==> src/rtl/axi_burst_master.sv <==
// Cache-side AXI4 burst master. It moves one cache line per request: a line fill is one INCR
// read burst, and a writeback is one INCR write burst followed by its B response.
module axi_burst_master #(
  parameter int AXI_ADDR_WIDTH = 64,
  parameter int AXI_DATA_WIDTH = 32,
  parameter int LINE_WIDTH     = 512
) (
  input  logic                          clk,
  input  logic                          arstn,
  input  logic                          i_start_read,
  input  logic                          i_start_write,
  input  logic [AXI_ADDR_WIDTH-1:0]     i_addr,
  input  logic [LINE_WIDTH-1:0]         i_line_wr,
  output logic [LINE_WIDTH-1:0]         o_line_rd,
  output logic                          o_busy,
  output logic                          o_done,
  output logic                          o_error,
  output logic                          AR_VALID,
  input  logic                          AR_READY,
  output logic [AXI_ADDR_WIDTH-1:0]     AR_ADDR,
  output logic [7:0]                    AR_LEN,
  output logic [2:0]                    AR_SIZE,
  output logic [1:0]                    AR_BURST,
  output logic [2:0]                    AR_PROT,
  input  logic [AXI_DATA_WIDTH-1:0]     R_DATA,
  input  logic [1:0]                    R_RESP,
  input  logic                          R_LAST,
  input  logic                          R_VALID,
  output logic                          R_READY,
  output logic                          AW_VALID,
  input  logic                          AW_READY,
  output logic [AXI_ADDR_WIDTH-1:0]     AW_ADDR,
  output logic [7:0]                    AW_LEN,
  output logic [2:0]                    AW_SIZE,
  output logic [1:0]                    AW_BURST,
  output logic [2:0]                    AW_PROT,
  output logic [AXI_DATA_WIDTH-1:0]     W_DATA,
  output logic [AXI_DATA_WIDTH/8-1:0]   W_STRB,
  output logic                          W_LAST,
  output logic                          W_VALID,
  input  logic                          W_READY,
  input  logic [1:0]                    B_RESP,
  input  logic                          B_VALID,
  output logic                          B_READY
);

  localparam int DW    = AXI_DATA_WIDTH;
  localparam int BEATS = LINE_WIDTH / AXI_DATA_WIDTH;
  localparam int IW    = $clog2(BEATS);
  localparam int CW    = $clog2(BEATS) + 1;

  localparam logic [CW-1:0] LAST_BEAT = CW'(BEATS - 1);
  localparam logic [7:0]    BURST_LEN = 8'(BEATS - 1);
  localparam logic [2:0]    BEAT_SIZE = 3'($clog2(AXI_DATA_WIDTH / 8));

  typedef enum logic [2:0] {
    S_IDLE  = 3'd0,
    S_RADDR = 3'd1,
    S_RDATA = 3'd2,
    S_WADDR = 3'd3,
    S_WDATA = 3'd4,
    S_WRESP = 3'd5
  } state_t;

  state_t                  r_state;
  state_t                  w_next_state;
  logic [AXI_ADDR_WIDTH-1:0] r_addr;
  logic [CW-1:0]           r_cnt;
  logic                    r_done;
  logic                    r_error;
  logic [DW-1:0]           r_rbeat [BEATS];
  logic [DW-1:0]           r_wbeat [BEATS];

  logic w_ar_valid;
  logic w_aw_valid;
  logic w_r_ready;
  logic w_w_valid;
  logic w_w_last;
  logic w_b_ready;
  logic w_busy;
  logic w_start_rd;
  logic w_start_wr;
  logic w_r_hs;
  logic w_r_final;
  logic w_r_err;
  logic w_w_hs;
  logic w_b_hs;

  // Handshake qualifiers; a read request wins when both starts arrive together.
  always_comb begin
    w_start_rd = (r_state == S_IDLE) && i_start_read;
    w_start_wr = (r_state == S_IDLE) && !i_start_read && i_start_write;
    w_r_hs     = w_r_ready && R_VALID;
    w_r_final  = w_r_hs && (R_LAST || (r_cnt == LAST_BEAT));
    w_r_err    = (R_RESP != 2'b00) || (R_LAST != (r_cnt == LAST_BEAT));
    w_w_hs     = w_w_valid && W_READY;
    w_b_hs     = w_b_ready && B_VALID;
  end

  // State register.
  always_ff @(posedge clk or negedge arstn) begin
    if (!arstn) begin
      r_state <= S_IDLE;
    end else begin
      r_state <= w_next_state;
    end
  end

  // Next-state logic.
  always_comb begin
    w_next_state = r_state;
    case (r_state)
      S_IDLE: begin
        if (i_start_read) begin
          w_next_state = S_RADDR;
        end else if (i_start_write) begin
          w_next_state = S_WADDR;
        end else begin
          w_next_state = S_IDLE;
        end
      end
      S_RADDR: begin
        if (AR_READY) begin
          w_next_state = S_RDATA;
        end else begin
          w_next_state = S_RADDR;
        end
      end
      S_RDATA: begin
        if (w_r_final) begin
          w_next_state = S_IDLE;
        end else begin
          w_next_state = S_RDATA;
        end
      end
      S_WADDR: begin
        if (AW_READY) begin
          w_next_state = S_WDATA;
        end else begin
          w_next_state = S_WADDR;
        end
      end
      S_WDATA: begin
        if (w_w_hs && w_w_last) begin
          w_next_state = S_WRESP;
        end else begin
          w_next_state = S_WDATA;
        end
      end
      S_WRESP: begin
        if (B_VALID) begin
          w_next_state = S_IDLE;
        end else begin
          w_next_state = S_WRESP;
        end
      end
      default: w_next_state = S_IDLE;
    endcase
  end

  // Output decode. VALID/READY depend only on the registered state, never on a READY input.
  always_comb begin
    w_ar_valid = 1'b0;
    w_aw_valid = 1'b0;
    w_r_ready  = 1'b0;
    w_w_valid  = 1'b0;
    w_w_last   = 1'b0;
    w_b_ready  = 1'b0;
    w_busy     = 1'b1;
    case (r_state)
      S_IDLE:  w_busy     = 1'b0;
      S_RADDR: w_ar_valid = 1'b1;
      S_RDATA: w_r_ready  = 1'b1;
      S_WADDR: w_aw_valid = 1'b1;
      S_WDATA: begin
        w_w_valid = 1'b1;
        w_w_last  = (r_cnt == LAST_BEAT);
      end
      S_WRESP: w_b_ready  = 1'b1;
      default: w_busy     = 1'b0;
    endcase
  end

  // Datapath: address latch, beat counter, line buffers, done pulse and sticky error.
  always_ff @(posedge clk or negedge arstn) begin
    if (!arstn) begin
      r_addr  <= '0;
      r_cnt   <= '0;
      r_done  <= 1'b0;
      r_error <= 1'b0;
      for (int i = 0; i < BEATS; i++) begin
        r_rbeat[i] <= '0;
        r_wbeat[i] <= '0;
      end
    end else begin
      r_done <= w_r_final || w_b_hs;
      if (w_start_rd || w_start_wr) begin
        r_addr  <= i_addr;
        r_cnt   <= '0;
        r_error <= 1'b0;
      end else begin
        if (w_r_hs) begin
          r_rbeat[r_cnt[IW-1:0]] <= R_DATA;
          r_cnt                  <= r_cnt + CW'(1);
          if (w_r_err) begin
            r_error <= 1'b1;
          end
        end
        if (w_w_hs) begin
          r_cnt <= r_cnt + CW'(1);
        end
        if (w_b_hs && (B_RESP != 2'b00)) begin
          r_error <= 1'b1;
        end
      end
      if (w_start_wr) begin
        for (int i = 0; i < BEATS; i++) begin
          r_wbeat[i] <= i_line_wr[i*DW +: DW];
        end
      end
    end
  end

  for (genvar g = 0; g < BEATS; g++) begin : g_line_rd
    assign o_line_rd[g*DW +: DW] = r_rbeat[g];
  end

  assign o_busy   = w_busy;
  assign o_done   = r_done;
  assign o_error  = r_error;

  assign AR_VALID = w_ar_valid;
  assign AR_ADDR  = r_addr;
  assign AR_LEN   = BURST_LEN;
  assign AR_SIZE  = BEAT_SIZE;
  assign AR_BURST = 2'b01;
  assign AR_PROT  = 3'b000;
  assign R_READY  = w_r_ready;

  assign AW_VALID = w_aw_valid;
  assign AW_ADDR  = r_addr;
  assign AW_LEN   = BURST_LEN;
  assign AW_SIZE  = BEAT_SIZE;
  assign AW_BURST = 2'b01;
  assign AW_PROT  = 3'b000;
  assign W_DATA   = r_wbeat[r_cnt[IW-1:0]];
  assign W_STRB   = '1;
  assign W_LAST   = w_w_last;
  assign W_VALID  = w_w_valid;
  assign B_READY  = w_b_ready;

endmodule
==> config.mk <==
export PLATFORM = ihp-sg13g2
export DESIGN_NAME = axi_burst_master
export DESIGN_NICKNAME = d
export VERILOG_FILES = /design/src/rtl/axi_burst_master.sv
export SDC_FILE = /design/constraint.sdc
export NUM_CORES = 1
export LEC_CHECK = 0
export BUFFER_PORTS_ARGS = -buffer_cell sg13g2_buf_2
export CORE_MARGIN = 25
export CORE_UTILIZATION = 41
export CTS_CLUSTER_SIZE = 7
export DETAILED_ROUTE_END_ITERATION = 10
export PLACE_DENSITY = 0.73
export SYNTH_ARGS = -nofsm -noshare
export SYNTH_HDL_FRONTEND = slang
export SYNTH_SLANG_ARGS = --single-unit
==> constraint.sdc <==
create_clock -name clk -period 1.7 [get_ports clk]
set_input_delay 0.255 -clock clk [delete_from_list [all_inputs] [get_ports clk]]
set_output_delay 0.255 -clock clk [all_outputs]
set_load 0.01 [all_outputs]
==> ihp-sg13g2_excerpts/config.mk <==
# Excerpt of ihp-sg13g2/config.mk
# The design's config.mk overrides what is set with ?=.
export DONT_USE_CELLS += \
sg13g2_lgcp_1 \
sg13g2_sighold \
sg13g2_slgcp_1 \
sg13g2_dfrbp_2
export IO_PLACER_V ?= Metal2
export IO_PLACER_H ?= Metal3
export MIN_ROUTING_LAYER    ?= Metal2
export MAX_ROUTING_LAYER    ?= Metal5
==> ihp-sg13g2_excerpts/tech.lef <==
# Excerpt of ihp-sg13g2/lef/sg13g2_tech.lef
LAYER Metal2
  TYPE ROUTING ;
  DIRECTION VERTICAL ;
  PITCH 0.48 ;
  WIDTH 0.20 ;
END Metal2
LAYER Metal3
  TYPE ROUTING ;
  DIRECTION HORIZONTAL ;
  PITCH 0.42 ;
  WIDTH 0.20 ;
END Metal3
LAYER Metal4
  TYPE ROUTING ;
  DIRECTION VERTICAL ;
  PITCH 0.48 ;
  WIDTH 0.20 ;
END Metal4
LAYER Metal5
  TYPE ROUTING ;
  DIRECTION HORIZONTAL ;
  PITCH 0.42 ;
  WIDTH 0.20 ;
END Metal5
# Excerpt of ihp-sg13g2/lef/sg13g2_stdcell.lef
SITE CoreSite
  CLASS CORE ;
  SIZE 0.48 BY 3.78 ;
END CoreSite
==> ihp-sg13g2_excerpts/setRC.tcl <==
# Excerpt of ihp-sg13g2/setRC.tcl
# kohm/um and pF/um, for estimates until the routed wires are extracted.
set_layer_rc -layer Metal2 -resistance 2.53519E-03 -capacitance 1.69121E-04
set_layer_rc -layer Metal3 -resistance 1.54329E-03 -capacitance 1.82832E-04
set_layer_rc -layer Metal4 -resistance 6.31424E-04 -capacitance 1.66454E-04
set_layer_rc -layer Metal5 -resistance 6.84051E-04 -capacitance 8.57431E-05
set_wire_rc -signal -resistance 2.07259E-03 -capacitance 1.73072E-04
set_wire_rc -clock -resistance 2.48603E-03 -capacitance 1.44812E-04
==> ihp-sg13g2_excerpts/cells.lib <==
/* Parts of the Liberty data used for synthesis and timing (excerpt, values as in the source).
   Cells: for some kinds of gate, the type with the most instances after synthesis of run 1. It also
   covers part of the worst setup path after layout of run 1. Some of that path's arcs have their
   delay table, in full. Of an arc's conditions, only those that set its delay on the path are kept.
   The other tables are samples, cut to their first index points. Other cells, attributes and tables
   are omitted. */
/* ihp-sg13g2/lib/sg13g2_stdcell_typ_1p20V_25C.lib */
library (sg13g2_stdcell_typ_1p20V_25C) {
  delay_model : table_lookup;
  capacitive_load_unit (1,pf);
  leakage_power_unit : "1pW";
  time_unit : "1ns";
  voltage_unit : "1V";
  nom_temperature : 25;
  nom_voltage : 1.2;
  operating_conditions (sg13g2_stdcell_typ_1p20V_25C) {
    process : 1;
    temperature : 25;
    voltage : 1.2;
  }
  lu_table_template (TIMING_DELAY_7x7ds1) {
    variable_1 : input_net_transition;
    variable_2 : total_output_net_capacitance;
  }
  power_lut_template (passive_POWER_7x1ds1) {
    variable_1 : input_transition_time;
  }
  cell (sg13g2_a22oi_1) {
    area : 10.8486;
    cell_leakage_power : 138.865;
    pin (Y) {
      direction : "output";
      function : "!((A1*A2)+(B1*B2))";
      timing () {
        related_pin : "B1";
        timing_sense : negative_unate;
        timing_type : combinational;
        when : "(A1 * !A2)";
        cell_rise (TIMING_DELAY_7x7ds1) {
          index_1 ("0.0186, 0.0966, 0.174, 0.3294, 0.6408, 1.263, 2.5074");
          index_2 ("0.001, 0.0234, 0.039, 0.0648, 0.108, 0.18, 0.3");
          values ( \
            "0.0570122, 0.189285, 0.279486, 0.428416, 0.677611, 1.09264, 1.78424", \
            "0.0875936, 0.225227, 0.315707, 0.46484, 0.714441, 1.12967, 1.82213", \
            "0.108453, 0.259634, 0.350844, 0.499918, 0.749359, 1.16515, 1.85599", \
            "0.1374, 0.321113, 0.41991, 0.572738, 0.822456, 1.23777, 1.92887", \
            "0.176961, 0.416226, 0.535882, 0.70812, 0.969771, 1.38781, 2.07851", \
            "0.227735, 0.547114, 0.701041, 0.916426, 1.22169, 1.67299, 2.37297", \
            "0.292571, 0.718108, 0.926576, 1.20906, 1.60081, 2.14383, 2.92616" \
          );
        }
      }
    }
    pin (A1) {
      direction : "input";
      capacitance : 0.00310361;
    }
    pin (A2) {
      direction : "input";
      capacitance : 0.00309569;
    }
    pin (B1) {
      direction : "input";
      capacitance : 0.00303787;
    }
    pin (B2) {
      direction : "input";
      capacitance : 0.00301539;
    }
  }
  cell (sg13g2_buf_1) {
    area : 7.2576;
    cell_leakage_power : 110.317;
    pin (X) {
      direction : "output";
      function : "A";
    }
    pin (A) {
      direction : "input";
      capacitance : 0.00226339;
    }
  }
  cell (sg13g2_buf_8) {
    area : 23.5872;
    pin (X) {
      direction : "output";
      function : "A";
      timing () {
        related_pin : "A";
        timing_sense : positive_unate;
        timing_type : combinational;
        cell_fall (TIMING_DELAY_7x7ds1) {
          index_1 ("0.0186, 0.0966, 0.174, 0.3294, 0.6408, 1.263, 2.5074");
          index_2 ("0.001, 0.1872, 0.312, 0.5184, 0.864, 1.44, 2.4");
          values ( \
            "0.0630408, 0.128584, 0.164302, 0.222447, 0.319423, 0.480942, 0.749679", \
            "0.100198, 0.166951, 0.202729, 0.260967, 0.357986, 0.519298, 0.787991", \
            "0.124937, 0.193854, 0.229647, 0.287936, 0.384826, 0.546217, 0.814808", \
            "0.160674, 0.234479, 0.270332, 0.328381, 0.425315, 0.58644, 0.855168", \
            "0.209615, 0.292884, 0.329405, 0.386781, 0.483137, 0.643491, 0.912004", \
            "0.270826, 0.368124, 0.405768, 0.465241, 0.5607, 0.720198, 0.98756", \
            "0.347584, 0.465706, 0.509064, 0.569767, 0.666411, 0.82741, 1.09411" \
          );
        }
      }
    }
    pin (A) {
      direction : "input";
      capacitance : 0.00856578;
    }
  }
  cell (sg13g2_dfrbpq_1) {
    area : 48.9888;
    cell_leakage_power : 510.516;
    pin (Q) {
      direction : "output";
      function : "IQ";
    }
    pin (CLK) {
      direction : "input";
      capacitance : 0.00276968;
      internal_power () {
        rise_power (passive_POWER_7x1ds1) {
          index_1 ("0.0186, 0.0966, 0.174");
          values ( \
            "0.0110468, 0.0106605, 0.0106869" \
          );
        }
      }
    }
    pin (D) {
      direction : "input";
      capacitance : 0.00141962;
    }
    pin (RESET_B) {
      direction : "input";
      capacitance : 0.00508666;
    }
    ff (IQ,IQN) {
      clear : "RESET_B'";
      clocked_on : "CLK";
      next_state : "D";
    }
  }
  cell (sg13g2_dfrbpq_2) {
    area : 50.8032;
    pin (Q) {
      direction : "output";
      function : "IQ";
      timing () {
        related_pin : "CLK";
        timing_sense : non_unate;
        timing_type : rising_edge;
        cell_rise (TIMING_DELAY_7x7ds1) {
          index_1 ("0.0186, 0.0966, 0.174, 0.3294, 0.6408, 1.263, 2.5074");
          index_2 ("0.001, 0.0468, 0.078, 0.1296, 0.216, 0.36, 0.6");
          values ( \
            "0.167479, 0.239245, 0.282804, 0.354412, 0.474129, 0.673521, 1.006", \
            "0.205028, 0.276785, 0.320311, 0.392013, 0.511729, 0.711206, 1.04357", \
            "0.230715, 0.302456, 0.345941, 0.417511, 0.537241, 0.736556, 1.0695", \
            "0.269105, 0.340814, 0.384362, 0.455974, 0.575667, 0.774967, 1.10725", \
            "0.3243, 0.396061, 0.439583, 0.511148, 0.630938, 0.830225, 1.16242", \
            "0.400433, 0.47233, 0.515871, 0.587529, 0.707205, 0.906748, 1.23883", \
            "0.502744, 0.575123, 0.618683, 0.690349, 0.810033, 1.00941, 1.34157" \
          );
        }
      }
    }
    pin (CLK) {
      direction : "input";
      capacitance : 0.00277906;
    }
    pin (D) {
      direction : "input";
      capacitance : 0.00142328;
    }
    pin (RESET_B) {
      direction : "input";
      capacitance : 0.00513072;
    }
    ff (IQ,IQN) {
      clear : "RESET_B'";
      clocked_on : "CLK";
      next_state : "D";
    }
  }
  cell (sg13g2_mux2_1) {
    area : 18.144;
    cell_leakage_power : 246.339;
    pin (X) {
      direction : "output";
      function : "(!S*A0)+(S*A1)";
    }
    pin (A0) {
      direction : "input";
      capacitance : 0.00278055;
    }
    pin (A1) {
      direction : "input";
      capacitance : 0.00288461;
    }
    pin (S) {
      direction : "input";
      capacitance : 0.00505031;
    }
  }
  cell (sg13g2_nand2_1) {
    area : 7.2576;
    cell_leakage_power : 81.2456;
    pin (Y) {
      direction : "output";
      function : "!(A*B)";
    }
    pin (A) {
      direction : "input";
      capacitance : 0.00288593;
    }
    pin (B) {
      direction : "input";
      capacitance : 0.00297812;
    }
  }
}
## Use of the excerpt's cells after synthesis of run 1

Cells by type:

| cell type | count | area (um^2) |
|---|---|---|
| dfrbpq_1 | 1098 | 53789.7 |
| mux2_1 | 1089 | 19758.8 |
| buf_1 | 200 | 1451.5 |
| buf_8 | 96 | 2264.4 |
| a22oi_1 | 64 | 694.3 |
| nand2_1 | 44 | 319.3 |
| types not in the excerpt (26) | 278 | 6994.5 |
| all cells | 2869 | 85272.6 |

## Cell delays on the worst setup path of the routed design of run 1

Loads are pin plus wire capacitance. Wire resistance can move a delay away from a plain table lookup.

- Kind: register -> output
- Clock arrival at the launching flip-flop: 0.3989 ns

Arcs:

| cell type | pins | edges | input wire delay (ns) | input transition (ns) | load capacitance (pF) | arc delay (ns) | output arrival (ns) |
|---|---|---|---|---|---|---|---|
| dfrbpq_2 | CLK->Q | rise->rise | 0.0000 | 0.0238 | 0.0182 | 0.1968 | 0.5957 |
| buf_16 | A->X | rise->rise | 0.0001 | 0.0494 | 0.1137 | 0.0911 | 0.6870 |
| buf_1 | A->X | rise->rise | 0.0054 | 0.0428 | 0.0122 | 0.0929 | 0.7853 |
| buf_8 | A->X | rise->rise | 0.0002 | 0.0583 | 0.0452 | 0.0921 | 0.8775 |
| buf_16 | A->X | rise->rise | 0.0012 | 0.0361 | 0.1187 | 0.0859 | 0.9647 |
| mux4_1 | S0->X | rise->fall | 0.0043 | 0.0431 | 0.0127 | 0.2493 | 1.2183 |
| a22oi_1 | B1->Y | fall->rise | 0.0002 | 0.0674 | 0.0238 | 0.2137 | 1.4322 |
| nand2_2 | B->Y | rise->fall | 0.0008 | 0.2284 | 0.0204 | 0.1368 | 1.5698 |
| buf_8 | A->X | fall->fall | 0.0006 | 0.0999 | 0.0198 | 0.1079 | 1.6783 |

- Arrival time: 1.6787 ns
- Required time: 1.4450 ns
- Slack: -0.2337 ns

==> results of run 1 <==
state kept, by name (all words and copies together), names as in the netlist:
signal     count
r_wbeat      512
AR_ADDR       64
o_done         1
o_error        1
r_cnt          5
o_line_rd    512
r_state        3
per-stage QoR:
step | std cells | utilization | hold WS (ps)
6_report | 5322 | 0.581 | 80.2
2_1_floorplan | 2903 | - | 298
4_1_cts | 5208 | 0.570 | 0.410
3_5_place_dp | 4469 | 0.478 | 309
5_1_grt | 5320 | 0.581 | 3.23
3_3_place_gp | 4467 | 0.478 | 308
cell type report:
cell class,count,area [um2]
diodes,7,38.1
clock buffers,209,9480
clock inverters,1,5.44
fillers,9164,86500
inverters,4,29.0
multi-input cells,1410,26600
flip-flops and latches,1098,53800
tie cells,36,261
repair buffers,2557,29900
routing by layer:
metal   global-route usage  routed length (um)  part of all wire
Metal2               0.306              141000              0.49
Metal3               0.222              129000              0.45
Metal4             0.00610               14500             0.051
Metal5            0.000197                 573            0.0020
critical path, cell delays in order, from the launching register on:
cell and delay [ps]:
dfrbpq_2 200, buf_16 90, buf_1 90, buf_8 90
buf_16 90, mux4_1 250, a22oi_1 210, nand2_2 140
buf_8 110
how the worst max path moves through the flow:
stage	cells after the start	from	end
final	8	r_cnt[1]$_DFFE_PN0P_	W_DATA[17]
after global routing	8	r_cnt[0]$_DFFE_PN0P_	W_DATA[28]
after CTS	7	r_cnt[1]$_DFFE_PN0P_	W_DATA[20]
after detailed placement	8	r_cnt[1]$_DFFE_PN0P_	W_DATA[13]
after global placement	8	r_cnt[1]$_DFFE_PN0P_	W_DATA[13]
after floorplan	6	r_cnt[1]$_DFFE_PN0P_	W_DATA[10]
repair_timing:
item                                    in CTS  in global routing
setup buffers                               14                 37
pin swaps                                   51                 51
hold buffers                               516                 75
resized for setup                          130                 79
hold endpoints to repair                   536                104
endpoints found under the setup margin      43                 77
cell usage in the layout, fill, tap and decap left out, types with 16 or more instances in the layout:
cell type / Yosys / layout
a22oi_1: 64 / 64
buf_1: 200 / 339
buf_16: 17 / 243
buf_2: 29 / 1448
buf_4: 13 / 38
buf_8: 96 / 107
dfrbpq_1: 1098 / 1094
dlygate4sd3_1: 0 / 591
mux2_1: 1089 / 1089
mux4_1: 128 / 128
nand2_1: 44 / 18
nand2_2: 4 / 30
tiehi: 1 / 16
tielo: 1 / 20
kinds of logic after synthesis:
kind of cell,count (synthesis)
buffers and inverters,359
flip-flops,1098
AO/OA/AOI/OAI,83
AND/OR/NAND/NOR,109
other,2
multiplexers,1217
XOR/XNOR,1
report_power, final:
part           internal, uW  switching (uW)  total, uW
Sequential            46300            4120      50500
Clock                 17900            8690      26600
Combinational         13600            9090      22700
Total                 77800           21900      99700
==> metrics.txt, run 1 <==
Port Buf Inserts=1,302; Die Span X=506 um; initial antenna violation count=15; Fin Clk Skew=49.1 ps; cell count after synthesis=2,869; Synth warnings=1; FP Rows=120; clock root buffer master=buf_16; register area share after synthesis=0.631; RSZ-0062 raised after global routing=true; Area growth, synth to finish=40.9%; worst hold path endpoint=r_wbeat[330]$_DFFE_PN0P_; first-pass GRT wire length=367,000 um; Detailed Routing Iterations Pass 1=5; CTS H-Tree Depth=5; Seq cells post-synth=1,098; XOR/XNOR share of the synthesized area=0.000170; hold depth=2; Final WS setup=-234 ps; Slew Limit Fails=0; largest family of logic cells by synthesized area=multiplexers; share of cells above drive strength 1=0.355; Total Neg Setup Slack=-4040 ps; slew margin rel.=0.872; fin nets=5,935; total grt overflow=0; Area contributors post-synth=dfrbpq_1, mux2_1, mux4_1; post-synth top area share=0.631; Worst EP required=1440 ps; R2R Path End=o_line_rd[509]$_DFFE_PN0P_; DR WL/cell=53.5 um; Well-Tap Cells=0; CP Launch Type=register; Initial Util=0.413; Hold WC Path Type=in -> reg; FF-to-FF path depth=9; fin crit period=1930 ps; vias in the first global route=36,400; P_leak=6.78 uW; DR vias=35,800; fmax=517 MHz; routability cong.=0.655; CTS Buf Count=206; Max Root-Sink Buffers=4; WP data arrival=1680 ps; Clk Latency, worst-skew pair=450 ps; I/O pin cnt=1,339; Worst Path Max Fanout=8; Setup Crit Path Kind=reg -> out; max-fanout violation count=1; capturing element type of the critical path=output pin; post-synthesis compound-gate area fraction=0.0103; placed cell areas=0.0988 mm2; Worst R2R Start=r_cnt[1]$_DFFE_PN0P_; Post-Syn Area=0.0853 mm2; drt via density=6.72; ys flop type=dfrbpq_1; worst ir drop on vdd=0.0167 V; clock sink count=1,098; Core ar.=0.207 mm2; post-place setup slack=-73.7 ps; clock-pin transition on the worst setup and hold timing paths=20 ps; cell taking the most area after synthesis=dfrbpq_1; GRT Util Overall=0.132; Tot Pwr=99,700 uW; post-detail-place hpwl=205,000 um; failing checks=max-fanout violations, negative setup slack; Post-synth top cells=dfrbpq_1, mux2_1, buf_1; fin crit share=1.14; DRC violations left=0; maxcap violations=0; worst reg2reg setup slack=90 ps; hold_sp=i_line_wr[170]; die height=506 um; post-synthesis simple-gate area fraction=0.0115; Least-Margin Pin Slew=321 ps; drt first-iter violations=3,023; syn avg cell area=29.7 um2; cell with the most instances after synthesis=dfrbpq_1; mux share of post-synthesis cell area=0.289; largest net degree at the start of global routing=17; pwr dens=830 mW/mm2; setup violators final=32; die area=0.256 mm2; design area=0.120 mm2; CTS tree=built; Antenna Nets Post-Route=0; Yosys cell types=32; Routed WL=285,000 um; Hold Fails Final Rpt=0; status=complete, but fails checks
No activity file was read; power rests on OpenSTA's default activity.
==> run 2: changes to the inputs <==
--- a/config.mk
+++ b/config.mk
@@ -6,10 +6,11 @@
 export NUM_CORES = 1
 export LEC_CHECK = 0
 export BUFFER_PORTS_ARGS = -buffer_cell sg13g2_buf_2
-export CORE_MARGIN = 25
+export CORE_MARGIN = 18
 export CORE_UTILIZATION = 41
 export CTS_CLUSTER_SIZE = 7
 export DETAILED_ROUTE_END_ITERATION = 10
+export GPL_TIMING_DRIVEN = 1
 export PLACE_DENSITY = 0.73
 export SYNTH_ARGS = -nofsm -noshare
 export SYNTH_HDL_FRONTEND = slang
==> constraint.sdc (replaced) <==
create_clock -name clk -period 2.3 [get_ports clk]
set_input_delay 0.345 -clock clk [delete_from_list [all_inputs] [get_ports clk]]
set_output_delay 0.345 -clock clk [all_outputs]
set_load 0.01 [all_outputs]
==> run 2 against run 1 <==
The run ends with max-fanout violations unresolved. Die area fell by 5.5%. Total power down 30%. Sequential power is 27% lower. Register-to-register slack improved by 340 ps. Hold slack gained 38 ps. Design area is 11% lower. Cell count decreased by 12%. Clock skew fell by 33 ps. Combinational power decreased by 41%. First-iteration DRC count fell by 48%. Clock power is 27% lower.
==> metrics.txt, run 2 (same netlist as run 1, synthesis figures left out) <==
CP max-delay cell=mux4_1; status=complete, but fails checks; Area growth, synth to finish=25.8%; largest net degree at the start of global routing=17; die area=0.242 mm2; Slew Limit Fails=0; initial antenna violation count=5; vias in the first global route=33,300; Finished Layout Cells=4,664; drt via density=6.49; hold depth=3; routability cong.=0.676; fill count=10,300; maxcap violations=0; Port Buf Inserts=1,302; failing checks=max-fanout violations; fmax=469 MHz; post-detail-place hpwl=195,000 um; FP Rows=120; critical path depth in cells=7; Buf/Inv on CP=4; Int Pwr=55,500 uW; Well-Tap Cells=0; capturing element type of the critical path=output pin; WP data arrival=1790 ps; most common cell after layout, fill and taps aside=buf_2; CP delay by family, top=buffers and inverters; slew margin rel.=0.841; Setup Crit Path Kind=reg -> out; Hold Fails Final Rpt=0; clock sink count=1,098; Die Span X=492 um; sequential share of power=0.529; I/O pin cnt=1,339; Clock Power Share=0.278; pwr dens=651 mW/mm2; Inst Count DP=4,425; Initial Util=0.413; Clk Latency, worst-skew pair=420 ps; Net Switching=14,300 uW; DR vias=30,300; WHS=118 ps; commonest non-fill, non-tap cells in the layout=buf_2, dfrbpq_1, mux2_1; setup violators final=0; die height=492 um; Comb pwr share=0.193; Routed WL=237,000 um; Worst EP required=1960 ps; Metal3 wire length=119,000 um; Core ar.=0.207 mm2; most used cell, CP=buf_2; total grt overflow=0; share of cells above drive strength 1=0.355; Metal2 wire length=113,000 um; Metal4 wire len=4410 um; clock root buffer master=buf_16; Sequential Area=0.0538 mm2; worst ir drop on vdd=0.0124 V; Tot Pwr=69,800 uW; Least-Margin Pin Slew=400 ps; first-pass GRT wire length=322,000 um; fin crit period=2130 ps; max-fanout violation count=1; Detailed Routing Iterations Pass 1=5; Antenna Nets Post-Route=0; GRT Util Overall=0.121; fin nets=5,284; DRC violations left=0; Fin Clk Skew=16.1 ps; CTS H-Tree Depth=5; Worst Path Max Fanout=8; Hold WC Path Type=in -> reg; CP Launch Type=register; clock-pin transition on the worst setup and hold timing paths=30 ps; CTS Buf Count=206; CP Cell Sequence=buf_8 -> buf_4 -> buf_2 -> mux4_1 -> a22oi_1 -> nand2_1 -> buf_2; placed cell areas=0.0972 mm2; FF-to-FF path depth=5; RSZ-0062 raised after global routing=true; drt first-iter violations=1,569; design area=0.107 mm2; multi-input logic area=0.0265 mm2; DR WL/cell=50.9 um; fin crit share=0.927; CTS tree=built; P_leak=7.21 uW; Max Root-Sink Buffers=4; diode count=0; CP max stage delay=280 ps; Sw Ratio=0.205
## run 2: cell count changes in the layout (fill, tap and decap cells not counted), sizes merged
cell,delta
antennanp,-7
dlygate4sd3,-564
buf,-87
## run 2: layout make-up
type,count,share of cell area
Timing Repair Buffer,1906,0.160
Multi-Input combinational cell,1410,0.247
Inverter,4,0.000203
Clock inverter,1,0.0000508
Clock buffer,209,0.0884
Sequential cell,1098,0.502
Tie cell,36,0.00244
## run 2: power groups by stage
stage	Clock [uW]	Sequential (uW)	Combinational, uW
floorplan	0	36100	9090
global placement	0	37000	13200
detailed placement	0	37000	13400
CTS	19400	36900	13500
global route	20100	37400	14400
finish	19400	36900	13500
## run 2: timing repair
item | in CTS | in global routing
setup endpoints to repair | 28 | 25
resized for setup | 5 | 20
setup buffers | 0 | 2
pin swaps | 0 | 2
hold buffers | 17 | 10
hold endpoints to repair | 17 | 10
## run 2: per-layer routing
layer	GRT usage	vias to the layer above	part of all wire
Metal1	-	14900	-
Metal2	0.265	14900	0.48
Metal3	0.222	481	0.50
Metal4	0.00248	10	0.019
Metal5	0.000139	-	0.00067
## run 2: final timing paths
check | startpoint | endpoint | slack [ps]
worst max-delay path | r_cnt[1]$_DFFE_PN0P_ | W_DATA[29] | 170
worst min-delay path | AW_READY | r_state[2]$_DFF_PN0_ | 120
worst max register to register | r_cnt[0]$_DFFE_PN0P_ | o_line_rd[189]$_DFFE_PN0P_ | 430
worst min register to register | o_line_rd[57]$_DFFE_PN0P_ | o_line_rd[57]$_DFFE_PN0P_ | 310
max in group asynchronous | arstn | o_line_rd[274]$_DFFE_PN0P_ | 830
min in group asynchronous | arstn | r_wbeat[406]$_DFFE_PN0P_ | 480
## run 2: worst register-to-register path, delay by kind of cell (launching register included)
family,cells,stage delay [ps]
flops,1,280
simple gates,2,620
mux,1,240
buf+inv,2,610
## run 2: metrics by stage
| stage | setup TNS (ps) | setup WS (ps) | util |
|---|---|---|---|
| 5_1_grt | -0.0784 | -0.0784 | 0.519 |
| 3_5_place_dp | 0 | 331 | 0.470 |
| 6_report | 0 | 167 | 0.519 |
| 4_1_cts | 0 | 3.87 | 0.518 |
| 2_1_floorplan | 0 | 908 | - |
| 3_3_place_gp | 0 | 333 | 0.470 |
==> run 3: changes to the inputs <==
--- a/config.mk
+++ b/config.mk
@@ -7,11 +7,11 @@
 export LEC_CHECK = 0
 export BUFFER_PORTS_ARGS = -buffer_cell sg13g2_buf_2
 export CORE_MARGIN = 18
-export CORE_UTILIZATION = 41
+export CORE_UTILIZATION = 47
 export CTS_CLUSTER_SIZE = 7
 export DETAILED_ROUTE_END_ITERATION = 10
 export GPL_TIMING_DRIVEN = 1
-export PLACE_DENSITY = 0.73
+export PLACE_DENSITY = 0.81
 export SYNTH_ARGS = -nofsm -noshare
 export SYNTH_HDL_FRONTEND = slang
 export SYNTH_SLANG_ARGS = --single-unit
==> run 3 against run 2 <==
The flow still finishes with violations (max-fanout violations). Clock power is essentially flat. Non-clock buffer count grew 69. Utilization grew 8.3 points. Hold slack gained 2.9 ps. Count of clock-buffer cells in the layout is the same. Sequential power is essentially flat. Critical path type unchanged. Largest power group unchanged.
==> metrics.txt, run 3 (same netlist as run 1, synthesis figures left out) <==
status=complete, but fails checks; failing checks=max-fanout violations; routability cong.=0.682; hold_sp=i_line_wr[231]; Metal4 wire len=7910 um; die area=0.213 mm2; CP Launch Type=register; Int Pwr=55,600 uW; fill count=7,806; worst setup path startpoint=r_cnt[1]$_DFFE_PN0P_; drt via density=6.70; drt first-iter violations=2,081; commonest non-fill, non-tap cells in the layout=buf_2, dfrbpq_1, mux2_1; clock sink count=1,098; Slew Limit Fails=0; FP Rows=112; Tot Pwr=70,300 uW; DRC violations left=0; GRT Util Overall=0.138; CTS tree=built; CTS H-Tree Depth=5; diode count=0; fin crit period=2140 ps; Clk Latency, worst-skew pair=420 ps; WHS=121 ps; maxcap violations=0; Net Switching=14,600 uW; total grt overflow=0; DR vias=31,700; capturing element type of the critical path=output pin; Total Neg Setup Slack=0 ps; setup violators final=0; Clock Power Share=0.276; P_leak=5.57 uW; fmax=467 MHz; I/O pin cnt=1,339; Routed WL=241,000 um; CP max-delay cell=mux4_1; Metal2 wire length=118,000 um; Fin Clk Skew=12.6 ps; fin nets=5,353; DR WL/cell=50.9 um; Sw Ratio=0.208; Well-Tap Cells=0; vias in the first global route=33,000; fin crit share=0.931; sequential share of power=0.528; first-pass GRT wire length=324,000 um; Inst Count DP=4,440; Hold WC Path Type=in -> reg; Metal3 wire length=115,000 um; Worst EP required=1960 ps; Finished Layout Cells=4,733; Antenna Nets Post-Route=0; clock-pin transition on the worst setup and hold timing paths=30 ps; most common cell after layout, fill and taps aside=buf_2; largest net degree at the start of global routing=17; CP max stage delay=310 ps; Initial Util=0.474; Least-Margin Pin Slew=386 ps; Die Span X=462 um; CTS Buf Count=206; clock root buffer master=buf_16; max-fanout violation count=1; Worst R2R Start=r_state[1]$_DFF_PN0_; Core ar.=0.180 mm2; post-detail-place hpwl=192,000 um; Port Buf Inserts=1,302; slew margin rel.=0.846; Setup Crit Path Kind=reg -> out; initial antenna violation count=5; die height=462 um; Hold Fails Final Rpt=0; share of cells above drive strength 1=0.349; WP data arrival=1800 ps; Worst Path Max Fanout=8; Area growth, synth to finish=27.1%; CP Cell Sequence=buf_8 -> buf_1 -> mux4_1 -> a22oi_1 -> nand2_1 -> buf_2; Max Root-Sink Buffers=4; pwr dens=648 mW/mm2; Comb pwr share=0.196; Detailed Routing Iterations Pass 1=5; worst ir drop on vdd=0.0375 V
==> run 3: changes by cell type in the layout (fill, tap and decap cells not counted), sizes merged <==
cell	before	now
dlygate4sd3	27	83
buf	2088	2101
==> run 3: power groups by stage <==
stage	combinational, uW	sequential (uW)	clock, uW
after floorplan	9090	36100	0
after global placement	13200	37100	0
after detailed placement	13400	37100	0
after CTS	13600	37000	19300
after global routing	14600	37500	20000
final	13800	37100	19400
==> run 3: cell type report <==
| type | instances | area (um2) | area share |
|---|---|---|---|
| clock buffer | 209 | 9480 | 0.0875 |
| clock inverter | 1 | 5.44 | 0.0000502 |
| inverter | 4 | 21.8 | 0.000201 |
| multi-input combinational | 1410 | 26500 | 0.245 |
| sequential | 1098 | 53800 | 0.496 |
| tie | 36 | 261 | 0.00241 |
| timing repair buffer | 1975 | 18200 | 0.168 |
==> run 3: worst max-delay path, delay by kind of cell (launching register included) <==
| kind | cells | cell delay (ps) |
|---|---|---|
| buffers and inverters | 3 | 520 |
| muxes | 1 | 310 |
| DFF | 1 | 220 |
| and+or+nand+nor | 1 | 170 |
| AOI/OAI and AO/OA | 1 | 150 |
==> run 3: layer usage <==
metal   track usage  part of all wire  vias to the layer above
Metal1            -                 -                    15000
Metal4      0.00273             0.033                       26
Metal3        0.240              0.48                      905
Metal2        0.316              0.49                    15700
Metal5     0.000330            0.0013                        -
==> run 3: final timing paths <==
path | to | slack (ps) | depth (start not counted)
worst max-delay path | W_DATA[17] | 160 | 6
worst min-delay path | r_wbeat[263]$_DFFE_PN0P_ | 120 | 2
worst max register to register | o_line_rd[472]$_DFFE_PN0P_ | 520 | 7
worst min register to register | r_wbeat[324]$_DFFE_PN0P_ | 310 | 1
max in group asynchronous | r_wbeat[458]$_DFFE_PN0P_ | 1140 | 5
min in group asynchronous | AR_ADDR[43]$_DFFE_PN0P_ | 430 | 2
==> run 3: metrics by stage <==
| step | utilization | instance area (um2) | setup WS, ps |
|---|---|---|---|
| after floorplan | - | 85500 | 908 |
| after global placement | 0.541 | 97400 | 448 |
| after detailed placement | 0.541 | 97400 | 392 |
| after CTS | 0.595 | 107000 | 0.0804 |
| after global routing | 0.602 | 108000 | -22.7 |
| final | 0.602 | 108000 | 159 |
==> run 3: timing repair <==
action	in CTS	in global routing
hold endpoints to repair	7	76
setup buffers	0	0
hold buffers	7	76
endpoints found under the setup margin	23	32
pin swaps	1	3
gates resized for setup	16	15
